$ cat src/rtl/img_pkg.sv
// Shared types for the image ROM raster scanner: frame size defaults,
// scan FSM states and the pixel tag bundle carried through the output FIFO.
package img_pkg;

  localparam int DEF_IMG_WIDTH  = 160;
  localparam int DEF_IMG_HEIGHT = 120;
  localparam int CW             = 16;

  typedef enum logic [1:0] {
    S_IDLE,
    S_RUN,
    S_DRAIN
  } scan_state_e;

  typedef struct packed {
    logic [7:0]    data;
    logic          eol;
    logic          eof;
`ifdef COORD_OUT_EN
    logic [CW-1:0] x;
    logic [CW-1:0] y;
`endif
  } pix_t;

endpackage

$ cat src/rtl/pix_fifo2.sv
// 2-entry shift FIFO; slot0 is always the head so outputs come straight from flops.
// Ports: push_i/din_i in, pop_i in, flush_i clears, head_o/count_o out.
module pix_fifo2
  import img_pkg::*;
(
  input  logic       clk,
  input  logic       rst_n,
  input  logic       flush_i,
  input  logic       push_i,
  input  pix_t       din_i,
  input  logic       pop_i,
  output pix_t       head_o,
  output logic [1:0] count_o
);

  logic [1:0] count_q;
  pix_t       s0_q;
  pix_t       s1_q;

  always_ff @(posedge clk or negedge rst_n) begin
    if (!rst_n) begin
      count_q <= 2'd0;
      s0_q    <= '0;
      s1_q    <= '0;
    end else if (flush_i) begin
      count_q <= 2'd0;
    end else begin
      count_q <= count_q + {1'b0, push_i} - {1'b0, pop_i};
      if (push_i) begin
        if (count_q == 2'd0 || (count_q == 2'd1 && pop_i))
          s0_q <= din_i;
        else
          s1_q <= din_i;
      end
      if (pop_i && count_q == 2'd2)
        s0_q <= s1_q;
    end
  end

  assign head_o  = s0_q;
  assign count_o = count_q;

endmodule

$ cat src/rtl/image_rom_scan_ctrl.sv
// Raster-order ROM read sequencer emitting a valid/ready pixel stream with eol/eof.
// Optional COORD_OUT_EN adds m_x/m_y outputs carried with each pixel.
module image_rom_scan_ctrl
  import img_pkg::*;
#(
  parameter  int IMG_WIDTH  = DEF_IMG_WIDTH,
  parameter  int IMG_HEIGHT = DEF_IMG_HEIGHT,
  localparam int AW = $clog2(IMG_WIDTH * IMG_HEIGHT),
  localparam int XW = $clog2(IMG_WIDTH),
  localparam int YW = $clog2(IMG_HEIGHT)
) (
  input  logic          clk,
  input  logic          rst_n,
  input  logic          start,
  input  logic          abort,
  output logic [AW-1:0] rom_addr,
  input  logic [7:0]    rom_data,
  output logic          m_valid,
  input  logic          m_ready,
  output logic [7:0]    m_data,
  output logic          m_eol,
  output logic          m_eof,
`ifdef COORD_OUT_EN
  output logic [XW-1:0] m_x,
  output logic [YW-1:0] m_y,
`endif
  output logic          busy,
  output logic          done
);

  scan_state_e   state_q;
  logic [AW-1:0] addr_q;
  logic [XW-1:0] x_q;
  logic [YW-1:0] y_q;
  logic          infl_q;
  pix_t          tag_q;
  logic          busy_q;
  logic          done_q;

  pix_t          head;
  pix_t          push_pix;
  logic [1:0]    fcnt;
  logic [1:0]    occ;
  logic          pop;
  logic          issue;
  logic          flush;
  logic          x_last;
  logic          y_last;
  logic          last_px;

  assign m_valid = (fcnt != 2'd0);
  assign pop     = m_valid & m_ready;
  assign flush   = abort & (state_q != S_IDLE);

  // A pop this cycle frees a slot for the read issued this cycle.
  assign occ     = fcnt + {1'b0, infl_q} - {1'b0, pop};
  assign issue   = (state_q == S_RUN) & ~abort & (occ < 2'd2);

  assign x_last  = (x_q == XW'(IMG_WIDTH - 1));
  assign y_last  = (y_q == YW'(IMG_HEIGHT - 1));
  assign last_px = x_last & y_last;

  always_comb begin
    push_pix      = tag_q;
    push_pix.data = rom_data;
  end

  pix_fifo2 u_fifo (
    .clk     (clk),
    .rst_n   (rst_n),
    .flush_i (flush),
    .push_i  (infl_q),
    .din_i   (push_pix),
    .pop_i   (pop),
    .head_o  (head),
    .count_o (fcnt)
  );

  always_ff @(posedge clk or negedge rst_n) begin
    if (!rst_n) begin
      state_q <= S_IDLE;
      addr_q  <= '0;
      x_q     <= '0;
      y_q     <= '0;
      infl_q  <= 1'b0;
      tag_q   <= '0;
      busy_q  <= 1'b0;
      done_q  <= 1'b0;
    end else begin
      done_q <= 1'b0;
      infl_q <= issue;
      if (issue) begin
        tag_q.eol <= x_last;
        tag_q.eof <= last_px;
`ifdef COORD_OUT_EN
        tag_q.x   <= CW'(x_q);
        tag_q.y   <= CW'(y_q);
`endif
      end
      unique case (state_q)
        S_IDLE: begin
          if (start && !abort) begin
            state_q <= S_RUN;
            addr_q  <= '0;
            x_q     <= '0;
            y_q     <= '0;
            busy_q  <= 1'b1;
          end
        end
        S_RUN: begin
          if (abort) begin
            state_q <= S_IDLE;
            busy_q  <= 1'b0;
          end else if (issue) begin
            if (last_px) begin
              state_q <= S_DRAIN;
            end else begin
              addr_q <= addr_q + AW'(1);
              if (x_last) begin
                x_q <= '0;
                y_q <= y_q + YW'(1);
              end else begin
                x_q <= x_q + XW'(1);
              end
            end
          end
        end
        S_DRAIN: begin
          if (abort) begin
            state_q <= S_IDLE;
            busy_q  <= 1'b0;
          end else if (pop && head.eof) begin
            state_q <= S_IDLE;
            busy_q  <= 1'b0;
            done_q  <= 1'b1;
          end
        end
        default: begin
          state_q <= S_IDLE;
          busy_q  <= 1'b0;
        end
      endcase
    end
  end

  assign rom_addr = addr_q;
  assign m_data   = head.data;
  assign m_eol    = head.eol;
  assign m_eof    = head.eof;
  assign busy     = busy_q;
  assign done     = done_q;
`ifdef COORD_OUT_EN
  assign m_x      = head.x[XW-1:0];
  assign m_y      = head.y[YW-1:0];
`endif

endmodule

$ cat config.mk
export PLATFORM = ihp-sg13g2
export DESIGN_NAME = image_rom_scan_ctrl
export DESIGN_NICKNAME = d
export VERILOG_FILES = /design/src/rtl/img_pkg.sv /design/src/rtl/pix_fifo2.sv /design/src/rtl/image_rom_scan_ctrl.sv
export SDC_FILE = /design/constraint.sdc
export NUM_CORES = 1
export LEC_CHECK = 0
export ABC_AREA = 1
export BUFFER_PORTS_ARGS = -buffer_cell sg13g2_buf_2
export CAP_MARGIN = 5
export CORE_UTILIZATION = 50
export CTS_CLUSTER_DIAMETER = 30
export DETAILED_ROUTE_END_ITERATION = 10
export PLACE_DENSITY = 0.75
export SLEW_MARGIN = 20
export SYNTH_ARGS = -nofsm -noshare
export SYNTH_HDL_FRONTEND = slang
export SYNTH_SLANG_ARGS = --single-unit
$ cat constraint.sdc
create_clock -name clk -period 1.15 [get_ports clk]
set_input_delay 0.23 -clock clk [delete_from_list [all_inputs] [get_ports clk]]
set_output_delay 0.23 -clock clk [all_outputs]
set_load 0.05 [all_outputs]
# After elaboration in Yosys (flattened, before gate mapping)
# Index checks and enable logic that the tools add are counted.
word_totals:
  ff_bits: 59
  elab_cells: 100
op_classes:
  addsub: 5
  n_lt_le_gt_ge: 1
  eq_ne: 15
  mux: 36
  bitwise_logic: 8
  n_reduce_logical: 19
ops:
  columns: ["operator", "n"]
  rows:
  - ["15-bit two-way mux", 4]
  - ["8-bit two-way mux", 5]
  - ["7-bit two-way mux", 5]
  - ["10-bit two-way mux", 3]
  - ["15-bit case mux with 2 select lines", 1]
  - ["8-bit case mux with 2 select lines", 1]
  - ["15-bit by 1-bit adder with 15-bit output, second input constant", 1]
  - ["2-bit two-way mux", 7]
  - ["7-bit case mux with 2 select lines", 1]
  - ["2-bit inequality test, second input constant", 6]
  - ["2-bit nonzero test", 5]
  - ["3-bit inequality test, second input constant", 3]
  - ["3-bit AND reduction", 3]
  - ["8-bit by 1-bit adder with 8-bit output, second input constant", 1]
  - ["8-bit == test, second input constant", 1]
  - ["7-bit by 1-bit adder with 7-bit output, second input constant", 1]
  - ["7-bit == test, second input constant", 1]
  - ["1-bit two-way mux", 7]
  - ["2-bit case mux with 3 select lines", 1]
  - ["6-bit AND reduction", 1]
  - ["1-bit bitwise AND", 5]
  - ["5-bit AND reduction", 1]
  - ["2-bit by 1-bit == test with 1-bit output, second input constant", 2]
  - ["2-bit == test, second input constant", 2]
  - ["10 further kinds", 16]

# Depth between registers and ports, before layout
# Gate-level depths: netlist of the first run.
logic_depth:
  ltp_word: 8
  ltp_mapped: 13
  mapped_depth_nobuf: 12

# By module
# Synthesis of the first run repeated with hierarchy kept, for this count alone.
hier_totals:
  hier_cells: 361
  area_unflattened_um2: 5385.1
modules_own_cells:
  columns: ["mod", "instances", "cells_per_inst", "area_each_um2"]
  rows:
  - ["image_rom_scan_ctrl", 1, 222, 3320.4]
  - ["pix_fifo2", 1, 139, 2064.7]

# Least setup slack after synthesis of the first run
# No wires, ideal clock.
synth_path:
  kind: "reg-to-reg"
  start: "reg addr_q[0], in the netlist rom_addr[0]"
  end: "reg addr_q[8], in the netlist rom_addr[8]"
  setup_ns: 0.124
  arrival_time_ns: 1.113
  t_required_ns: 1.026
  slack_ns: -0.087
  stages_incl_launch_ff: 10
  n_path_buf: 0
  cell_sequence: "dfrbpq_1 -> nand2_1 -> nor3_1 -> nand2_1 -> nor3_1 -> nand2_1 -> inv_1 -> nand3_1 -> nand2_1 -> a21oi_1"
synth_between:
  elab_chain_len: 5
synth_rtl:
  columns: ["element", "line_no", "rtl"]
  rows:
  - ["start, declared", "image_rom_scan_ctrl.sv:32", "logic [AW-1:0] addr_q;"]
  - ["start signal, assigned", "image_rom_scan_ctrl.sv:118", "addr_q <= addr_q + AW'(1);"]
  - ["15-bit by 1-bit adder with 15-bit output", "image_rom_scan_ctrl.sv:118", null]
  - ["15-bit two-way mux", "image_rom_scan_ctrl.sv:115", "if (last_px) begin"]
  - ["15-bit two-way mux", "image_rom_scan_ctrl.sv:114", "end else if (issue) begin"]
  - ["15-bit two-way mux", "image_rom_scan_ctrl.sv:111", "if (abort) begin"]
  - ["15-bit case mux with 2 select lines", "image_rom_scan_ctrl.sv:100", "unique case (state_q)"]
# No other way between the ends. The select of a mux whose other input is x is not followed.
# A chain may end at the register's enable or synchronous reset.

# Worst setup path in the final report of the first run
layout_path:
  start: "reg u_fifo.count_q[0], in the netlist u_fifo.count_o[0]"
  end: "reg addr_q[13], in the netlist rom_addr[13]"
layout_between:
  elab_chain_len: 7
  word_cells_on_any_way: 8
  cone_classes: "add/sub: 2; order compare: 1; eq/ne: 1; bitwise: 2; reduce/logical: 2"
layout_rtl:
  columns: ["element", "line_no", "rtl"]
  rows:
  - ["start, declared", "pix_fifo2.sv:16", "logic [1:0] count_q;"]
  - ["start signal, assigned", "pix_fifo2.sv:28", "count_q <= count_q + {1'b0, push_i} - {1'b0, pop_i};"]
  - ["branches (longest 2 deep; another with 2-bit by 1-bit adder with 2-bit output)", null, null]
  - ["2-bit by 1-bit subtractor with 2-bit output (*)", "image_rom_scan_ctrl.sv:56", "assign occ = fcnt + {1'b0, infl_q} - {1'b0, pop};"]
  - ["2-bit < comparator (*)", "image_rom_scan_ctrl.sv:57", "assign issue = (state_q == S_RUN) & ~abort & (occ < 2'd2);"]
  - ["1-bit bitwise AND (*)", "image_rom_scan_ctrl.sv:57", null]
  - ["2-bit inequality test (no source line) (*)", null, null]
  - ["5-bit AND reduction (no source line) (*)", null, null]
# Every way passes the cells marked *.

==> results.md, run 1 <==
- CP endpoint kind: flip-flop
- Core box area: 0.00995 mm²
- Worst vdd ir: roughly 9 mV
- PnR worst setup slack: -0.109 ns
- Fin nets: between 400 and 500
- Setup CP Type: flip-flop to flip-flop
- Top Layer Used: Metal4
- Vias in the first global route: between 2000 and 3000
- Clock latency at the later pin of the worst-skew pair: 0.33 ns
- Largest net degree at the start of global routing: 17
- Max-fanout violation count: 1
- Commonest non-fill, non-tap cell in the layout: buf_1
- RSZ-0062 raised after global routing: true
- Crit path cell chain: inv_2, nand3_1, nand2_1, nand2_2, nand2_2, nand3_1, nand2_2, buf_8, nand4_1, a21oi_1
- Status: complete, but fails checks
- DR DRC count: 0
- Non-Filler Instances: approximately 500
- First-pass GRT wire length: 15.2 mm
- CTS tree: built
- Slew headroom: 0.921
- Footprint of the multi-input gates: 0.00200 mm²
- PortBufs: 40
- Fmax: about 0.8 GHz
- Syn_nets: 361
- Synth area leader: dfrbpq_1
- Initial core utilization: 0.522
- Initial antenna violation count: 0
- Hpwl dp: 6.73 mm
- Drt pass-1 iters: 4
- Register bit total from synthesis: 59
- Maximum clock path buffer count: 2
- WP data arrival: roughly 1.5 ns
- WL Metal2: 5.55 mm
- Die area: between 0.015 and 0.02 mm²
- Gate Count Post-Synth: 348
- DR iter-0 viols: 184
- CTS Buf Count: 17
- Count of standard-cell rows: 26
- Final period utilization: 1.09
- DIE HEIGHT: 137 µm
- Metal4 Routed Length: 285 µm
- Hold buffer count at CTS: 0
- Sequential share of the synthesized area: 0.556
- Kind of start point of the critical path: flip-flop
- Setup violators final: 28
- Final WL: 9.78 mm
- GR Overflow Total: 0
- Pwr Density: 1120 mW/mm²
- Clock Skews: 0.00596 ns
- Wire per inst: 19.7 µm
- Post-Syn Area: approximately 0.0052 mm²
- # fillers: 460
- Max Cap Viol: 0
- Crit path max-delay family: simple AND/OR/NAND/NOR gates
- Final Max Slew Viols: 0
- Area contributors post-synth: dfrbpq_1, nand2_1, a21oi_1
- Power Total: 0.00781 W
- Worst Path Required: 1.35 ns
- Reg area: 0.00290 mm²
- Max incr delay on CP: 0.19 ns
- Most used cell, CP: nand2_2
- DRT antenna net count: 0
- Layout area overhead: 34.5%
- Failing checks: max-fanout violations, negative setup slack
- Leakage power: 239 nW
- Crit path max-delay cell type: dfrbpq_2
- Root buf cell: buf_4
- Most frequent cells in the layout: buf_1, inv_1, dfrbpq_1
- Final hold violations: 0
- Top-area cell type share of the netlist area: 0.556
- Post-layout min period: 1.26 ns
- Ant diodes: 0
- WP buf/inv: 2
- Tapcell Cnt: 0
- Measured slew at the worst slew-check pin: 0.198 ns
- Total number of yosys warnings: 1
- Fraction of layout cells with a size suffix above 1: 0.270
- Vias per cell: 5.44
- Routed wire length on Metal3: 3.95 mm
- Width of the die: 137 µm
- Yosys cell types: 23
- # clock sinks: 59
- Post-Route Utilization: 0.702
- IO Pins: 41
- Vias post-DR: 2706
- Hold/Removal Path Class: input port to flip-flop
- GPL Wtd Cong: roughly 0.47
- Clk slew on worst S/H paths: about 0.030 ns
- CTS H-tree depth: 4
- Global Route Usage Sum: 0.0710
- Max FO, Critical Path: 7
- DP Cell Count: 452
- Post-Syn Area per Cell: around 15 µm²
==> report_power, final <==
part	switching, W	total [W]	internal, W
sequential	0.000175	0.00370	0.00353
combinational	0.00138	0.00232	0.000939
clock	0.000634	0.00179	0.00116
total	0.00219	0.00781	0.00562
==> synthesized netlist by cell type <==
cell type	number
inv_4	1
o21ai_1	31
dfrbpq_1	59
buf_2	1
inv_1	55
nor3_2	1
buf_4	1
nor2b_1	3
a22oi_1	2
a21o_1	1
nand2b_1	8
a21oi_1	37
nor2_1	36
nand3_1	20
buf_8	2
inv_2	1
nor2_2	2
nand4_1	4
buf_1	7
nor3_1	8
and3_1	1
nand2_1	61
nand2_2	6
==> flip-flops by register name, indices dropped and copies added, names as in the netlist <==
name and flops:
busy 1, done 1, infl_q 1, push_pix 2, rom_addr 15, state_q 2
u_fifo.count_o 2, u_fifo.head_o 10, u_fifo.s1_q 10, x_q 8, y_q 7
==> worst paths after layout <==
check                                  startpoint             end  slack, ns  cells past startpoint
min in group asynchronous                   rst_n    rom_addr[13]       0.24                      2
worst min register to register     u_fifo.s1_q[5]  u_fifo.s1_q[5]       0.29                      2
worst min-delay path                  rom_data[3]  u_fifo.s1_q[5]        0.1                      3
worst max-delay path            u_fifo.count_o[0]    rom_addr[13]      -0.11                     10
max in group asynchronous                   rst_n  u_fifo.s1_q[0]       0.65                      3
worst max register to register  u_fifo.count_o[0]    rom_addr[13]      -0.11                     10
==> cell families after synthesis <==
| kind of cell | after synthesis | synth area share |
|---|---|---|
| AO/OA/AOI/OAI | 71 | 0.125 |
| AND/OR/NAND/NOR | 150 | 0.234 |
| flip-flops | 59 | 0.556 |
| buffers and inverters | 68 | 0.0845 |
==> per-stage QoR <==
stage                     setup slack (ns)  hold slack (ns)  TNS [ns]  cell area, µm²
after floorplan                    -0.0609            0.269    -0.795            5220
after global placement              -0.120            0.281     -2.54            6060
after detailed placement            -0.162            0.285     -3.64            6060
after CTS                          -0.0810           0.0836     -1.23            6690
after global routing                -0.177           0.0717     -4.29            6990
final                               -0.109           0.0988     -1.45            6990
==> cell type report <==
class                           instances  area share
Clock inverter                          5     0.00389
Sequential cell                        59       0.415
Clock buffer                           27      0.0664
Timing Repair Buffer                  128       0.182
Multi-Input combinational cell        221       0.286
Inverter                               57      0.0459
==> layer usage <==
metal | vias up | global-route usage
Metal2 | 1202 | 0.189
Metal5 | - | 0
Metal1 | 1441 | -
Metal4 | 0 | 0
Metal3 | 63 | 0.106
==> what timing repair did <==
item                                    CTS  global route
endpoints found under the setup margin   28            42
pin swaps                                10            19
gates resized for setup                  16            47
setup buffers                             9            60
==> tightest hold or removal path, stage by stage <==
cell	delay, ns
buf_2	0.06
inv_1	0.04
o21ai_1	0.06
Note: power is estimated with default switching activity, not from simulation.
==> run 2: changes to the inputs <==
==> constraint.sdc (replaced) <==
create_clock -name clk -period 1.15 [get_ports clk]
set_input_delay 0 -clock clk [delete_from_list [all_inputs] [get_ports clk]]
set_output_delay 0 -clock clk [all_outputs]
set_load 0.05 [all_outputs]
==> results.md, run 2 (synthesized netlist as in run 1, its figures left out) <==
- Initial core utilization: 0.522 (unchanged)
- Root buf cell: buf_4 (unchanged)
- Most used cell, CP: nand2_2 (unchanged)
- Dpl cell area: 0.00596 mm² (was 0.00606 mm²)
- Max reg flops: 15 (unchanged)
- Hold/Removal Path Class: input port to flip-flop (unchanged)
- PortBufs: 40 (unchanged)
- Crit path cell chain: inv_2, nand3_1, nand2_2, nand2_2, nand2_2, nand3_1, nand2_2, buf_8, nand3_1, nand2_1, nor2b_1 (was inv_2, nand3_1, nand2_1, nand2_2, nand2_2, nand3_1, nand2_2, buf_8, nand4_1, a21oi_1)
- Max-fanout violation count: 1 (unchanged)
- Vias in the first global route: 2760 (was 2612)
- Crit path max-delay cell type: dfrbpq_2 (unchanged)
- Maximum clock path buffer count: 2 (unchanged)
- Layout area overhead: 30.8% (was 34.5%)
- Setup violators final: 26 (was 28)
- Hpwl dp: 7.13 mm (was 6.73 mm)
- Core box area: 0.00995 mm² (unchanged)
- Count of standard-cell rows: 26 (unchanged)
- IO Pins: 41 (unchanged)
- Pwr Density: 1110 mW/mm² (was 1120 mW/mm²)
- GR Overflow Total: 0 (unchanged)
- Kind of start point of the critical path: flip-flop (unchanged)
- Wire per inst: 19.9 µm (was 19.7 µm)
- Measured slew at the worst slew-check pin: 0.243 ns (was 0.198 ns)
- Tapcell Cnt: 0 (unchanged)
- Vias per cell: 5.49 (was 5.44)
- Fmax: 0.820 GHz (was 0.795 GHz)
- Most frequent cells in the layout: buf_1, inv_1, nand2_1 (was buf_1, inv_1, dfrbpq_1)
- Fin nets: 493 (was 497)
- Ant diodes: 0 (unchanged)
- Power Total: 0.00754 W (was 0.00781 W)
- DR iter-0 viols: 135 (was 184)
- DRT antenna net count: 0 (unchanged)
- DIE HEIGHT: 137 µm (unchanged)
- Failing checks: max-fanout violations, negative setup slack (unchanged)
- Post-layout min period: 1.22 ns (was 1.26 ns)
- Max Cap Viol: 0 (unchanged)
- PnR worst setup slack: -0.0701 ns (was -0.109 ns)
- CP endpoint kind: flip-flop (unchanged)
- Leakage power: 239 nW (about the same)
- Min Hold Slack: 0.0964 ns (was 0.0988 ns)
- Global Route Usage Sum: 0.0761 (was 0.0710)
- Final WL: 9.81 mm (was 9.78 mm)
- Slew headroom: 0.903 (was 0.921)
- Largest net degree at the start of global routing: 17 (unchanged)
- Post-route cell area: 0.00680 mm² (was 0.00699 mm²)
- Final hold violations: 0 (unchanged)
- Worst slack at placement: -0.0839 ns (was -0.162 ns)
- Commonest non-fill, non-tap cell in the layout: buf_1 (unchanged)
- Status: complete, but fails checks (unchanged)
- Max incr delay on CP: 0.19 ns (about the same)
- WP data arrival: 1.43 ns (was 1.46 ns)
- Worst Path Required: 1.36 ns (was 1.35 ns)
- Drt pass-1 iters: 4 (unchanged)
- Clock Skews: 0.00549 ns (was 0.00596 ns)
- Clock latency at the later pin of the worst-skew pair: 0.33 ns (about the same)
- DR DRC count: 0 (unchanged)
- Fraction of layout cells with a size suffix above 1: 0.207 (was 0.270)
- Post-Route Utilization: 0.683 (was 0.702)
- Setup CP Type: flip-flop to flip-flop (unchanged)
- Max FO, Critical Path: 7 (unchanged)
- Final Max Slew Viols: 0 (unchanged)
- Initial antenna violation count: 0 (unchanged)
- CTS tree: built (unchanged)
- CTS H-tree depth: 4 (unchanged)
- Final period utilization: 1.06 (was 1.09)
- Die area: 0.0188 mm² (unchanged)
- CTS Buf Count: 17 (unchanged)
- Vias post-DR: 2703 (was 2706)
- GPL Wtd Cong: 0.480 (was 0.470)
- RSZ-0062 raised after global routing: true (unchanged)
- # clock sinks: 59 (unchanged)
- First-pass GRT wire length: 16.6 mm (was 15.2 mm)
- Width of the die: 137 µm (unchanged)
- Worst vdd ir: 18.4 mV (was 8.97 mV)
- Clk slew on worst S/H paths: 0.03 ns (about the same)
run 2: path summary, 6_finish.rpt:
check / depth (start not counted) / from / to / slack (ns)
max: 11 / u_fifo.count_o[0] / rom_addr[12] / -0.07
max reg2reg: 11 / u_fifo.count_o[0] / rom_addr[12] / -0.07
min in group asynchronous: 2 / rst_n / rom_addr[14] / 0.22
min reg2reg: 2 / u_fifo.s1_q[0] / u_fifo.s1_q[0] / 0.29
min: 6 / m_ready / u_fifo.count_o[1] / 0.1
max in group asynchronous: 4 / rst_n / rom_addr[1] / 0.46
run 2: repair_timing:
action / CTS / global route
setup buffers: 13 / 3
endpoints found under the setup margin: 28 / 53
hold buffers: 12 / 0
resized for setup: 10 / 8
pin swaps: 3 / 2
hold endpoints to repair: 22 / 0
run 2: metal layers:
layer / part of all wire / wire (µm) / vias up / GRT usage
Metal1: - / - / 1441 / -
Metal5: 0 / 0 / - / 0
Metal3: 0.40 / 3950 / 72 / 0.107
Metal4: 0.039 / 384 / 0 / 0.000245
Metal2: 0.56 / 5470 / 1190 / 0.211
run 2: where the power goes:
part / internal (W) / switching, W
Combinational: 0.000740 / 0.00134
Sequential: 0.00352 / 0.000160
Clock: 0.00115 / 0.000633
run 2: metrics by stage:
stage,cells,TNS (ns)
floorplan,348,-0.246
global placement,440,0
detailed placement,440,-0.503
CTS,496,-0.779
global route,492,-5.15
finish,492,-1.01
run 2: worst max-delay path: cells and delay by family (launching register included):
| family | cells | cell delay [ns] |
|---|---|---|
| simple gates | 9 | 0.76 |
| flops | 1 | 0.19 |
| buf+inv | 2 | 0.13 |
run 2: cell type report:
type,instances,area (µm²)
Fill cell,501,3160
Sequential cell,59,2900
Multi-Input combinational cell,221,1940
Timing Repair Buffer,124,1150
Clock buffer,26,457
Inverter,57,321
Clock inverter,5,27.2
